[src/rtl/video_pattern_pkg.sv]
// Shared encodings and helpers for the test-pattern scheduler.
package video_pattern_pkg;

   typedef enum logic [1:0] {
      StOff    = 2'd0,
      StManual = 2'd1,
      StAuto   = 2'd2
   } state_e;

   localparam logic [1:0] AddrCtrl    = 2'd0;
   localparam logic [1:0] AddrDwell   = 2'd1;
   localparam logic [1:0] AddrPattern = 2'd2;
   localparam logic [1:0] AddrStatus  = 2'd3;

   localparam int unsigned CtrlEnBit   = 0;
   localparam int unsigned CtrlAutoBit = 1;
   localparam int unsigned CtrlStepBit = 2;

   function automatic logic [2:0] wrap_inc(input logic [2:0] idx, input int unsigned num);
      if (32'(idx) >= num - 1) return 3'd0;
      return idx + 3'd1;
   endfunction

endpackage

[src/rtl/frame_dwell_counter.sv]
// Counts frames against the dwell setting and flags when the pattern should advance.
module frame_dwell_counter #(
   parameter int unsigned DWELL_W = 8
) (
   input  logic               clk,
   input  logic               rst,
   input  logic               tick_i,
   input  logic               clear_i,
   input  logic [DWELL_W-1:0] dwell_i,
   output logic               advance_o
);

   logic [DWELL_W-1:0] cnt_q;
   logic [DWELL_W-1:0] limit;

   // A dwell of zero behaves like one: advance on every tick.
   assign limit     = (dwell_i == '0) ? '0 : dwell_i - DWELL_W'(1);
   assign advance_o = tick_i && (cnt_q >= limit);

   always_ff @(posedge clk) begin
      if (rst || clear_i) begin
         cnt_q <= '0;
      end else if (tick_i) begin
         cnt_q <= advance_o ? '0 : cnt_q + DWELL_W'(1);
      end
   end

endmodule

[src/rtl/video_pattern_scheduler.sv]
// Frame-synchronous test-pattern sequencer with host-visible shadow registers.
module video_pattern_scheduler
   import video_pattern_pkg::*;
#(
   parameter int unsigned NUM_PATTERNS  = 8,
   parameter int unsigned DWELL_W       = 8,
   parameter int unsigned DEFAULT_DWELL = 60
) (
   input  logic       clk,
   input  logic       rst,
   input  logic       frame_start,
   input  logic       cfg_we,
   input  logic [1:0] cfg_addr,
   input  logic [7:0] cfg_wdata,
   output logic [7:0] cfg_rdata,
   output logic       cfg_ack,
   output logic [2:0] pattern_sel,
   output logic       pattern_enable,
   output logic       pattern_changed
);

   state_e             state_q, state_d;
   logic               en_sh_q, auto_sh_q, step_pend_q;
   logic [2:0]         pat_sh_q;
   logic [DWELL_W-1:0] dwell_sh_q;
   logic [2:0]         sel_d;
   logic               en_d, step_clr, pat_step, stay_auto, advance;

   assign stay_auto = frame_start && en_sh_q && auto_sh_q && (state_q == StAuto);

   frame_dwell_counter #(
      .DWELL_W (DWELL_W)
   ) u_dwell (
      .clk       (clk),
      .rst       (rst),
      .tick_i    (stay_auto),
      .clear_i   (frame_start && !stay_auto),
      .dwell_i   (dwell_sh_q),
      .advance_o (advance)
   );

   // Decisions use shadow values as registered, before any same-cycle write.
   always_comb begin
      state_d  = state_q;
      sel_d    = pattern_sel;
      en_d     = pattern_enable;
      step_clr = 1'b0;
      pat_step = 1'b0;
      if (frame_start) begin
         if (!en_sh_q) begin
            state_d  = StOff;
            en_d     = 1'b0;
            step_clr = 1'b1;
         end else if (!auto_sh_q) begin
            state_d = StManual;
            en_d    = 1'b1;
            if (step_pend_q) begin
               sel_d    = wrap_inc(pat_sh_q, NUM_PATTERNS);
               pat_step = 1'b1;
               step_clr = 1'b1;
            end else begin
               sel_d = pat_sh_q;
            end
         end else begin
            state_d  = StAuto;
            en_d     = 1'b1;
            step_clr = 1'b1;
            if (state_q != StAuto) begin
               sel_d = pat_sh_q;
            end else if (advance) begin
               sel_d = wrap_inc(pattern_sel, NUM_PATTERNS);
            end
         end
      end
   end

   always_ff @(posedge clk) begin
      if (rst) begin
         state_q         <= StOff;
         pattern_sel     <= 3'd0;
         pattern_enable  <= 1'b0;
         pattern_changed <= 1'b0;
         cfg_ack         <= 1'b0;
         cfg_rdata       <= 8'd0;
         en_sh_q         <= 1'b0;
         auto_sh_q       <= 1'b0;
         step_pend_q     <= 1'b0;
         pat_sh_q        <= 3'd0;
         dwell_sh_q      <= DWELL_W'(DEFAULT_DWELL);
      end else begin
         state_q         <= state_d;
         pattern_sel     <= sel_d;
         pattern_enable  <= en_d;
         pattern_changed <= frame_start && ((sel_d != pattern_sel) || (en_d != pattern_enable));
         cfg_ack         <= cfg_we;
         case (cfg_addr)
            AddrCtrl:    cfg_rdata <= {5'b0, step_pend_q, auto_sh_q, en_sh_q};
            AddrDwell:   cfg_rdata <= 8'(dwell_sh_q);
            AddrPattern: cfg_rdata <= {5'b0, pat_sh_q};
            AddrStatus:  cfg_rdata <= {3'b0, state_q, pattern_sel};
            default:     cfg_rdata <= 8'd0;
         endcase
         if (step_clr) step_pend_q <= 1'b0;
         if (pat_step) pat_sh_q <= sel_d;
         // Host writes land after the frame update so they win on collision.
         if (cfg_we) begin
            case (cfg_addr)
               AddrCtrl: begin
                  en_sh_q   <= cfg_wdata[CtrlEnBit];
                  auto_sh_q <= cfg_wdata[CtrlAutoBit];
                  if (cfg_wdata[CtrlStepBit]) step_pend_q <= 1'b1;
               end
               AddrDwell: dwell_sh_q <= DWELL_W'(cfg_wdata);
               AddrPattern: begin
                  if (32'(cfg_wdata) < NUM_PATTERNS) pat_sh_q <= cfg_wdata[2:0];
               end
               default: ;
            endcase
         end
      end
   end

endmodule

[config.mk]
export PLATFORM = ihp-sg13g2
export DESIGN_NAME = video_pattern_scheduler
export DESIGN_NICKNAME = d
export VERILOG_FILES = /design/src/rtl/video_pattern_pkg.sv /design/src/rtl/frame_dwell_counter.sv /design/src/rtl/video_pattern_scheduler.sv
export SDC_FILE = /design/constraint.sdc
export NUM_CORES = 1
export LEC_CHECK = 0
export BUFFER_PORTS_ARGS = -buffer_cell sg13g2_buf_2
export CAP_MARGIN = 25
export CORE_MARGIN = 35
export CORE_UTILIZATION = 40
export CTS_BUF_LIST = sg13g2_buf_4 sg13g2_buf_8
export CTS_CLUSTER_SIZE = 6
export DETAILED_ROUTE_END_ITERATION = 8
export SETUP_SLACK_MARGIN = 0.4
export SYNTH_ARGS = -nofsm -noshare
export SYNTH_HDL_FRONTEND = slang
export SYNTH_SLANG_ARGS = --single-unit
[constraint.sdc]
create_clock -name clk -period 1.4 [get_ports clk]
set_input_delay 0 -clock clk [delete_from_list [all_inputs] [get_ports clk]]
set_output_delay 0 -clock clk [all_outputs]
set_load 0.01 [all_outputs]
# After elaboration in Yosys (flattened, before gate mapping)
# Cells that the tools add are included.
# word_totals
register_bits,38
input_bits,14
output_inout_bits,14
# op_classes
n_addsub,4
order_cmp,4
n_eq_ne,7
n_mux,43
reduce_logical,13
# ops
operator,n
$mux 3,14
$pmux 8 s4,1
$mux 1,24
$mux 8,2
$add 8x1->8 const B,1
$ge 8x8->1,1
$logic_not 8->1,1
$lt 8x4->1 const B,1
$sub 8x1->8 const B,1
$add 3x1->3 const B,2
$eq 2x2->1 const B,3
$ge 3x3->1 const B,2
$logic_and 1x1->1,6
$mux 2,2
$reduce_and 2->1,2
$ne 3x3->1,1
$eq 2x1->1 const B,1
$logic_not 2->1,1
$logic_or 1x1->1,2
$ne 2x2->1 const B,1
$logic_not 1->1,1
$ne 1x1->1,1

# Depth between registers and ports, before layout
# Gate-level depths: netlist of run 1.
# depth
depth_word,19
ltp_mapped,8
depth_no_buf,7

# Hierarchy
# A second synthesis of run 1 with hierarchy kept.
# unflattened
hier_cells,266
hier_area_um2,4220.1
# by_module_without_submodules
module,instances,cells_per_inst,area_per_inst_um2,seq_area_each_um2
video_pattern_scheduler,1,170,2964.6,1469.7
frame_dwell_counter,1,96,1255.5,391.9

# Worst setup path after synthesis of run 1
# No wires, ideal clock.
# synth_path
path_kind,register to register
startpoint,reg dwell_sh_q[0]
endpoint,reg pattern_sel[2]
setup_time_ns,0.118
t_arrival_ns,1.285
path_slack_ns,-0.003
path_stages_with_launch,8
path_buffers,0
period_less_slack_ns,1.403
path_cell_list,dfrbpq_1 -> or4_2 -> xnor2_1 -> a22oi_1 -> a221oi_1 -> o21ai_1 -> nand3_1 -> mux2_1
# synth_between
elab_chain_len,9
word_cells_on_any_way,10
# synth_rtl
element,line,source
"start, declared",video_pattern_scheduler.sv:25,logic [DWELL_W-1:0] dwell_sh_q;
"start signal, assigned",video_pattern_scheduler.sv:89,dwell_sh_q <= DWELL_W'(DEFAULT_DWELL);
"start signal, assigned",video_pattern_scheduler.sv:113,AddrDwell: dwell_sh_q <= DWELL_W'(cfg_wdata);
$sub 8x1->8 or $logic_not 8->1 (tied branches),frame_dwell_counter.sv:17,assign limit = (dwell_i == '0) ? '0 : dwell_i - DWELL_W'(1);
$mux 8 *,frame_dwell_counter.sv:17,
$ge 8x8->1 *,frame_dwell_counter.sv:18,assign advance_o = tick_i && (cnt_q >= limit);
$logic_and 1x1->1 *,frame_dwell_counter.sv:18,
$mux 3 *,video_pattern_scheduler.sv:70,end else if (advance) begin
$mux 3 *,video_pattern_scheduler.sv:68,if (state_q != StAuto) begin
$mux 3 *,video_pattern_scheduler.sv:54,end else if (!auto_sh_q) begin
$mux 3 *,video_pattern_scheduler.sv:50,if (!en_sh_q) begin
$mux 3 *,video_pattern_scheduler.sv:49,if (frame_start) begin
"end signal, assigned",video_pattern_scheduler.sv:92,pattern_sel <= sel_d;
"end, declared",video_pattern_scheduler.sv:17,"output logic [2:0] pattern_sel,"
# Every way passes the cells marked *; elsewhere a longest branch is shown, timed or not.
# A chain may end at the register's enable or synchronous reset.

# Worst setup path in the final report of run 1
# layout_path
startpoint,reg dwell_sh_q[1]
endpoint,reg pattern_sel[0]
# The elaborated chain is that of the path after synthesis.

==> results of run 1 <==
cell type report:
type / count / share of cell area (%)
clock inverter: 5 / 0.506
sequential: 38 / 34.8
multi-input combinational: 199 / 40.6
timing repair buffer: 83 / 14.6
clock buffer: 9 / 2.43
inverter: 19 / 1.92
tie: 38 / 5.13
where the power goes:
part	switching (mW)	total, mW	internal, mW
Sequential	0.00994	1.49	1.48
Clock	0.261	0.508	0.246
Combinational	0.0794	0.150	0.0701
Total	0.351	2.14	1.79
state kept, by name, indices dropped and copies added (netlist names):
name	cells
cfg_rdata	8
dwell_sh_q	8
step_pend_q	1
u_dwell.cnt_q	8
pattern_sel	3
pat_sh_q	3
pattern_enable	1
cfg_ack	1
auto_sh_q	1
pattern_changed	1
en_sh_q	1
state_q	2
synth_stat cells (3+ instances only):
master    number  area share, %
nand3b_1       4            1.2
nor3_1        11            2.4
and2_1        16            3.5
dfrbpq_1      38             44
o21ai_1       18            3.9
nor2_1        23            4.0
nand3_1       12            2.6
a22oi_1        3           0.78
inv_1         19            2.5
a221oi_1       7            2.4
xor2_1         6            2.1
mux4_1         3            2.7
nor2b_1        5            1.1
nand2_1       18            3.1
nand4_1        5            1.3
a21oi_1       21            4.6
buf_1         10            1.7
xnor2_1       12            4.2
mux2_1         5            2.2
nand2b_1      10            2.2
and3_1         3           0.91
nor4_1         7            1.8
metrics by stage:
stage,TNS [ns],setup WS [ns],cell area [um2]
floorplan,0,0.0402,4470
global placement,-0.0251,-0.0187,4900
detailed placement,-0.279,-0.0504,4900
CTS,-0.434,-0.0559,5280
global route,-1.70,-0.160,5370
finish,-0.484,-0.0577,5370
path summary, 6_finish.rpt:
path,cells after the start,endpoint,slack (ns),startpoint
hold reg to reg,2,u_dwell.cnt_q[4]$_SDFFE_PP0P_,0.34,u_dwell.cnt_q[3]$_SDFFE_PP0P_
setup / recovery,9,pattern_sel[0]$_SDFF_PP0_,-0.06,dwell_sh_q[1]$_SDFFE_PP0P_
hold / removal,3,dwell_sh_q[7]$_SDFFE_PP0P_,0.05,cfg_wdata[7]
setup reg to reg,9,pattern_sel[0]$_SDFF_PP0_,-0.06,dwell_sh_q[1]$_SDFFE_PP0P_
cell families after synthesis:
group / after synthesis
other: 1
AO/OA/AOI/OAI: 51
AND/OR/NAND/NOR: 121
multiplexers: 9
flip-flops: 38
buffers and inverters: 31
XOR/XNOR: 18
worst max-delay path, stage by stage (launching register included):
cell and delay, ns:
dfrbpq_2 0.20, or4_2 0.29, xnor2_1 0.09, a22oi_1 0.08, a221oi_1 0.14, o21ai_1 0.15
buf_2 0.12, buf_1 0.07, and2_1 0.07, nor4_2 0.12
layer usage:
metal | vias up | GRT usage, % | share of wire [%]
Metal2 | 906 | 9.17 | 49
Metal3 | 39 | 7.13 | 49
Metal1 | 1169 | - | -
Metal5 | - | 0 | 0.32
Metal4 | 2 | 0 | 1.9
timing repair:
action	CTS	global route
hold buffers	8	0
gates resized for setup	10	14
pin swaps	5	12
setup buffers	6	3
setup endpoints to repair	15	15
hold endpoints to repair	12	0
==> qor.csv, run 1 <==
metric;value;unit
Clock Sink Count;38;
clock transition at the registers of the reported paths;0.05;ns
number of global-route vias before repair;2214;
initial antenna violation count;0;
Post-Syn Area;4180;um2
Arr. time, crit path;1.56;ns
largest net degree at the start of global routing;9;
first-pass GRT wire length;13600;um
CTS H-Tree Depth;3;
gr usage total;4.03;%
fin. max-slew vios;0;
Metal3 WL;4130;um
Site Rows;26;
Inst Count DP;360;
Simple-Gate Fraction of Synth Area;26.5;%
Min Clock Period, post-route;1.46;ns
TritonCTS clock tree;built;
antenna-violating nets left;0;
max_cap viols;0;
root buf cell;buf_4;
Via density;5.41;
detailed-routing wirelength on Metal2;4180;um
WP data required;1.50;ns
share of cells above drive strength 1;17.9;%
area occupied by multi-input gates;2180;um2
Nets;402;
Tightest Hold Check Type;primary input to flop;
CP Capture Type;flop;
Mean Syn Cell Area;15.6;um2
WL final;8500;um
endpoints failing setup;12;
die area;29700;um2
Initial DRC Count;48;
CP max FO;5;
Worst slew margin;87.6;%
most frequent cells in the layout;39 x buf_1, 38 x tiehi, 33 x dfrbpq_1, 33 x buf_2, 24 x inv_1;
grt ovf;0;
violated checks;negative setup slack;
largest family of logic cells by synthesized area;simple AND/OR/NAND/NOR gates;
Leak Pwr;310;nW
RSZ-0062 raised after global routing;yes;
Synth Flop Type;dfrbpq_1;
DRC Markers;0;
Num CTS Buffers;9;
Compound-Gate Fraction of Synth Area;12.3;%
Crit Path Category;flop to flop;
multiplexer area fraction after synthesis;5.38;%
chip height;172;um
# port buffers;27;
Tcrit/Tclk final;104;%
outcome;finished, violations left;
XOR/XNOR Fraction of Synth Area;6.24;%
Antenna Cells;0;
GPL Wtd Cong;0.495;
max-fanout violation count;0;
Peak VDD IR;10.8;mV
Final Hold Vio Count;0;
synthesis-to-layout area growth;28.4;%
Worst-Margin Slew;0.312;ns
sequential share of the synthesized area;44.5;%
via count;2116;
Starting Density;41.8;%
most common cell after layout, fill and taps aside;buf_1;
clk_skew;0.0107;ns
hold slack;0.0452;ns
Core Box Area;10000;um2
drt pass-1 iters;7;
Distinct cells, synth;33;
clock latency at the later pin of the worst-skew pair;0.23;ns
Non-Filler Instances;391;
total power;2.14;mW
utilization after layout;53.7;%
routed len/inst;21.7;um
Metal4 WL;164;um
PwrDens;399;nW/um2
Fmax;686;MHz
Ys Warns;1;
FF/Latch Area;1870;um2
Top-Level Pins;28;
Setup crit start kind;flop;
clock buffer depth;2;
Filler cells;594;
Die Wd;172;um
Post-Syn Instances;269;
Tapcells;0;
Synth Register Bits;38;
DP Wirelength;6590;um
Final WS setup;-0.0577;ns
No activity file was read; power rests on OpenSTA's default activity.
==> inputs of run 2 (changes only) <==
- PLACE_DENSITY: default -> 0.7
==> run 2 against run 1 <==
Effect of this change:
- the flow still finishes with violations (negative setup slack)
- global-route usage about the same
- register-to-register slack better by 0.03 ns
- non-clock buffer count unchanged
- critical path depth down 1
- cell area down 0.47%
- maximum frequency up 2.3%
- sequential power about the same
- sequential cell count unchanged
==> qor.csv, run 2 (synthesized netlist as in run 1, its figures left out) <==
metric;value;unit;change
Tightest Hold Check Type;primary input to flop;;
Reg power frac;69.3;%;about the same
clk_skew;0.00849;ns;-0.00220 ns
clock transition at the registers of the reported paths;0.04;ns;about the same
Via density;5.49;;+1.4%
Num CTS Buffers;9;;unchanged
Worst slew margin;88.0;%;+0.47 points
Internal Pwr Total;1.79;mW;about the same
share of cells above drive strength 1;18.2;%;+0.26 points
largest net degree at the start of global routing;9;;unchanged
hold slack;0.0294;ns;-0.0159 ns
TritonCTS clock tree;built;;
root buf cell;buf_4;;
Initial DRC Count;113;;+140%
DP Wirelength;6610;um;+0.29%
WP data required;1.50;ns;about the same
Clock Sink Count;38;;unchanged
Most Crowded Layer GR;Metal2;;
Antenna Cells;0;;unchanged
CP Capture Type;flop;;
Filler cells;590;;-0.67%
Leak Pwr;310;nW;about the same
routed len/inst;22.1;um;+1.6%
Crit Path Category;flop to flop;;
clock latency at the later pin of the worst-skew pair;0.23;ns;about the same
endpoints failing setup;7;;-5
Starting Density;41.8;%;unchanged
Final Hold Vio Count;0;;unchanged
Core Box Area;10000;um2;unchanged
chip height;172;um;unchanged
Top-Level Pins;28;;unchanged
Net Switching;0.353;mW;+0.58%
Die Wd;172;um;unchanged
Final WS setup;-0.0248;ns;+0.0329 ns
via count;2146;;+1.4%
max_cap viols;0;;unchanged
area occupied by multi-input gates;2180;um2;-0.17%
PwrDens;401;nW/um2;+0.63%
Arr. time, crit path;1.53;ns;-0.03 ns
WL final;8640;um;+1.6%
first-pass GRT wire length;13200;um;-2.9%
Metal3 Use GR;7.01;%;-0.12 points
FF/Latch Area;1880;um2;+0.29%
Peak VDD IR;5.65;mV;-48%
die area;29700;um2;unchanged
initial antenna violation count;0;;unchanged
violated checks;negative setup slack;;
max-fanout violation count;0;;unchanged
Tcrit/Tclk final;102;%;-2.3 points
Fmax;702;MHz;+2.3%
Nets;402;;unchanged
fin. max-slew vios;0;;unchanged
grt ovf;0;;unchanged
GR Layer Usage Metal2;9.14;%;-0.030 points
Site Rows;26;;unchanged
clock buffer depth;2;;unchanged
CP max FO;7;;+2
synthesis-to-layout area growth;27.8;%;
outcome;finished, violations left;;
Sw Share;16.4;%;+0.071 points
Tapcells;0;;unchanged
CTS H-Tree Depth;3;;unchanged
# port buffers;27;;unchanged
most frequent cells in the layout;41 x buf_1, 38 x tiehi, 32 x buf_2, 30 x dfrbpq_1, 24 x inv_1;;
RSZ-0062 raised after global routing;yes;;
Setup crit start kind;flop;;
Metal4 track demand over resource;0;%;unchanged
Worst-Margin Slew;0.300;ns;-0.0117 ns
most common cell after layout, fill and taps aside;buf_1;;
antenna-violating nets left;0;;unchanged
Setup WS pre-CTS;-0.0451;ns;+0.00530 ns
combinational power share;7.0;%;about the same
DRC Markers;0;;unchanged
biggest regs;cfg_rdata (8), dwell_sh_q (8), u_dwell.cnt_q (8);;
drt pass-1 iters;4;;-3
gr usage total;3.99;%;-0.040 points
GPL Wtd Cong;0.500;;+0.93%
Clk pwr share;23.7;%;about the same
Min Clock Period, post-route;1.42;ns;-0.0329 ns
number of global-route vias before repair;2124;;-4.1%
-- run 2: cell count changes in the layout (fill, tap and decap cells not counted), moves of 2 or more --
cell and delta:
nor2_1 -2, nor2_2 +2, dfrbpq_1 -3, buf_8 -2
dfrbpq_2 +3, buf_1 +2
-- run 2: per-layer routing --
layer | vias up | routed length (um)
Metal4 | 0 | 155
Metal3 | 30 | 4240
Metal1 | 1170 | -
Metal5 | - | 0
Metal2 | 946 | 4240
-- run 2: power by group through the flow --
| stage | registers, mW | logic, mW | clock network, mW |
|---|---|---|---|
| after floorplan | 1.50 | 0.0793 | 0 |
| after global placement | 1.50 | 0.127 | 0 |
| after detailed placement | 1.50 | 0.128 | 0 |
| after CTS | 1.49 | 0.145 | 0.523 |
| after global routing | 1.49 | 0.166 | 0.568 |
| final | 1.49 | 0.150 | 0.509 |
-- run 2: worst paths after layout --
path | startpoint | to | slack (ns) | cells past startpoint
worst min-delay path | frame_start | state_q[1]$_SDFFE_PP0P_ | 0.03 | 3
worst min register to register | u_dwell.cnt_q[4]$_SDFFE_PP0P_ | u_dwell.cnt_q[4]$_SDFFE_PP0P_ | 0.35 | 2
worst max-delay path | dwell_sh_q[1]$_SDFFE_PP0P_ | u_dwell.cnt_q[4]$_SDFFE_PP0P_ | -0.02 | 8
worst max register to register | dwell_sh_q[1]$_SDFFE_PP0P_ | u_dwell.cnt_q[4]$_SDFFE_PP0P_ | -0.02 | 8
-- run 2: repair_timing --
action                     4_1_cts  5_1_grt
pin swaps                        6       12
setup buffers                    6       10
setup endpoints to repair       14       15
hold endpoints to repair        11        0
resized for setup                9       15
hold buffers                     8        0
-- run 2: critical path, stage by stage, from the launching register on --
cell and delay, ns:
dfrbpq_2 0.20, or4_2 0.29, xnor2_1 0.09, a22oi_1 0.09, a221oi_1 0.14, o21ai_1 0.12
buf_2 0.11, nand2b_2 0.18, a21oi_2 0.08
-- run 2: final cells by class --
cell class	instances	area share [%]
Multi-Input combinational cell	199	40.7
Timing Repair Buffer	83	14.1
Clock inverter	5	0.509
Inverter	19	1.93
Clock buffer	9	2.44
Sequential cell	38	35.1
Tie cell	38	5.16
-- run 2: through the flow --
stage / std cells / utilization (%) / instance area (um2) / power [mW] / setup TNS [ns]
3_3_place_gp: 353 / 48.4 / 4840 / 1.63 / -0.000866
6_report: 391 / 53.5 / 5350 / 2.15 / -0.0852
4_1_cts: 381 / 52.1 / 5210 / 2.15 / -0.263
5_1_grt: 391 / 53.5 / 5350 / 2.22 / -1.08
2_1_floorplan: 306 / - / 4470 / 1.58 / 0
3_5_place_dp: 353 / 48.4 / 4840 / 1.63 / -0.150
==> inputs of run 3 (changes only) <==
- SETUP_SLACK_MARGIN: 0.4 -> 0.2
==> run 3 against run 2 <==
Effect of this change:
- largest power group unchanged
- die area is the same
- sequential cell count is the same
- global-route usage is essentially flat
- cell area shrank 2.5%
- worst setup slack lost 0.072 ns
- critical path depth grew 1
- first-iteration DRC count shrank 58%
- wire length shrank 0.87%
- critical endpoint is now pattern_sel[0]$_SDFF_PP0_
- sequential power is essentially flat
- sequential share of layout area grew 0.73 points
- the run still ends with negative setup slack unresolved
==> qor.csv, run 3 (synthesized netlist as in run 1, its figures left out) <==
metric;value;unit;change
fin. max-slew vios;0;;unchanged
Leak Pwr;319;nW;+3.0%
Arr. time, crit path;1.59;ns;+0.06 ns
Metal4 WL;102;um;-34%
Hold Crit Depth;3;;unchanged
Num CTS Buffers;9;;unchanged
max_cap viols;0;;unchanged
Tcrit/Tclk final;107;%;+5.1 points
Top-Level Pins;28;;unchanged
clock latency at the later pin of the worst-skew pair;0.23;ns;about the same
grt ovf;0;;unchanged
violated checks;negative setup slack;;
first-pass GRT wire length;13400;um;+1.0%
Tapcells;0;;unchanged
Metal3 WL;4150;um;-2.0%
Min Clock Period, post-route;1.50;ns;+0.0717 ns
most common cell after layout, fill and taps aside;tiehi;;
outcome;finished, violations left;;
# port buffers;27;;unchanged
WP data required;1.49;ns;about the same
most frequent cells in the layout;38 x tiehi, 35 x dfrbpq_1, 31 x buf_2, 31 x buf_1, 25 x inv_1;;
CP max FO;4;;-3
Reg-to-Reg End;pattern_sel[0]$_SDFF_PP0_;;
Starting Density;41.8;%;unchanged
reg-to-reg startpoint;dwell_sh_q[1]$_SDFFE_PP0P_;;
Antenna Cells;0;;unchanged
Tightest Hold Check Type;primary input to flop;;
largest net degree at the start of global routing;9;;unchanged
Site Rows;26;;unchanged
Worst slew margin;88.0;%;about the same
DRC Markers;0;;unchanged
antenna-violating nets left;0;;unchanged
DP Wirelength;6720;um;+1.6%
RSZ-0062 raised after global routing;yes;;
PwrDens;412;nW/um2;+2.5%
Fmax;668;MHz;-4.8%
FF/Latch Area;1870;um2;-0.48%
drt pass-1 iters;4;;unchanged
clock buffer depth;2;;unchanged
root buf cell;buf_4;;
Final Hold Vio Count;0;;unchanged
TritonCTS clock tree;built;;
Peak VDD IR;3.58;mV;-37%
gr usage total;4.01;%;+0.020 points
die area;29700;um2;unchanged
Filler cells;594;;+0.68%
Via density;5.48;;about the same
total power;2.15;mW;about the same
synthesis-to-layout area growth;24.6;%;
initial antenna violation count;0;;unchanged
Setup crit start kind;flop;;
share of cells above drive strength 1;14.1;%;-4.0 points
WHS Endpoint;state_q[1]$_SDFFE_PP0P_;;
endpoints failing setup;12;;+5
biggest regs;cfg_rdata (8), dwell_sh_q (8), u_dwell.cnt_q (8);;
max-fanout violation count;0;;unchanged
chip height;172;um;unchanged
routed len/inst;22.4;um;+1.5%
GPL Wtd Cong;0.501;;+0.22%
Hold Path Origin;frame_start;;
clk_skew;0.00627;ns;-0.00222 ns
Core Box Area;10000;um2;unchanged
Crit Path Category;flop to flop;;
area occupied by multi-input gates;2120;um2;-2.7%
Clock Sink Count;38;;unchanged
CP Capture Type;flop;;
Worst-Margin Slew;0.302;ns;+0.00144 ns
hold slack;0.0146;ns;-0.0148 ns
Initial DRC Count;47;;-58%
Die Wd;172;um;unchanged
detailed-routing wirelength on Metal2;4310;um;+1.5%
number of global-route vias before repair;2115;;-0.42%
clock transition at the registers of the reported paths;0.04;ns;about the same
Final WS setup;-0.0965;ns;-0.0717 ns
via count;2095;;-2.4%
CTS H-Tree Depth;3;;unchanged
Worst R2R Path Depth;9;;+1
Nets;392;;-2.5%
reg2reg setup slack;-0.1;ns;-0.07 ns
WL final;8560;um;-0.87%
-- run 3: repair_timing --
item                                    in CTS  in global routing
resized for setup                            1                  5
pin swaps                                    4                  4
endpoints found under the setup margin      13                 13
hold endpoints to repair                    12                  0
setup buffers                                2                  2
hold buffers                                10                  0
-- run 3: through the flow --
| stage | instances | worst slack [ns] | area (um2) | utilization (%) | setup TNS [ns] |
|---|---|---|---|---|---|
| after global routing | 382 | -0.188 | 5210 | 52.1 | -1.91 |
| after global placement | 353 | 0.00916 | 4840 | 48.4 | 0 |
| after detailed placement | 353 | -0.0742 | 4840 | 48.4 | -0.543 |
| after floorplan | 306 | 0.0402 | 4470 | - | 0 |
| after CTS | 380 | -0.0768 | 5190 | 51.9 | -0.627 |
| final | 382 | -0.0965 | 5210 | 52.1 | -0.961 |
-- run 3: layout make-up --
type / count / area share, %
clock buffer: 9 / 2.51
clock inverter: 6 / 0.626
inverter: 19 / 1.98
multi-input combinational: 199 / 40.7
sequential: 38 / 35.8
tie: 38 / 5.29
timing repair buffer: 73 / 13.1
-- run 3: layer usage --
| layer | part of all wire [%] | GRT usage [%] |
|---|---|---|
| Metal3 | 48 | 6.93 |
| Metal5 | 0 | 0 |
| Metal4 | 1.2 | 0 |
| Metal2 | 50 | 9.33 |
-- run 3: critical path: stages (launching register included) --
cell	delay (ns)
dfrbpq_2	0.20
or4_2	0.29
buf_1	0.10
o21ai_1	0.08
and3_1	0.14
a221oi_1	0.04
o21ai_1	0.19
buf_2	0.14
nor3_1	0.04
nor4_1	0.13
-- run 3: worst max-delay path by stage --
stage / depth (start not counted) / slack (ns) / endpoint / from
6_report: 9 / -0.1 / pattern_sel[0]$_SDFF_PP0_ / dwell_sh_q[1]$_SDFFE_PP0P_
4_1_cts: 8 / -0.08 / u_dwell.cnt_q[4]$_SDFFE_PP0P_ / dwell_sh_q[1]$_SDFFE_PP0P_
2_1_floorplan: 7 / 0.04 / pattern_sel[2]$_SDFF_PP0_ / dwell_sh_q[3]$_SDFFE_PP1P_
5_1_grt: 9 / -0.19 / pattern_sel[0]$_SDFF_PP0_ / dwell_sh_q[1]$_SDFFE_PP0P_
3_5_place_dp: 8 / -0.07 / u_dwell.cnt_q[4]$_SDFFE_PP0P_ / dwell_sh_q[3]$_SDFFE_PP1P_
3_3_place_gp: 8 / 0.009 / u_dwell.cnt_q[6]$_SDFFE_PP0P_ / dwell_sh_q[3]$_SDFFE_PP1P_
-- run 3: power by group --
| group | internal, mW | switching [mW] |
|---|---|---|
| sequential | 1.48 | 0.0100 |
| clock | 0.248 | 0.263 |
| combinational | 0.0696 | 0.0784 |
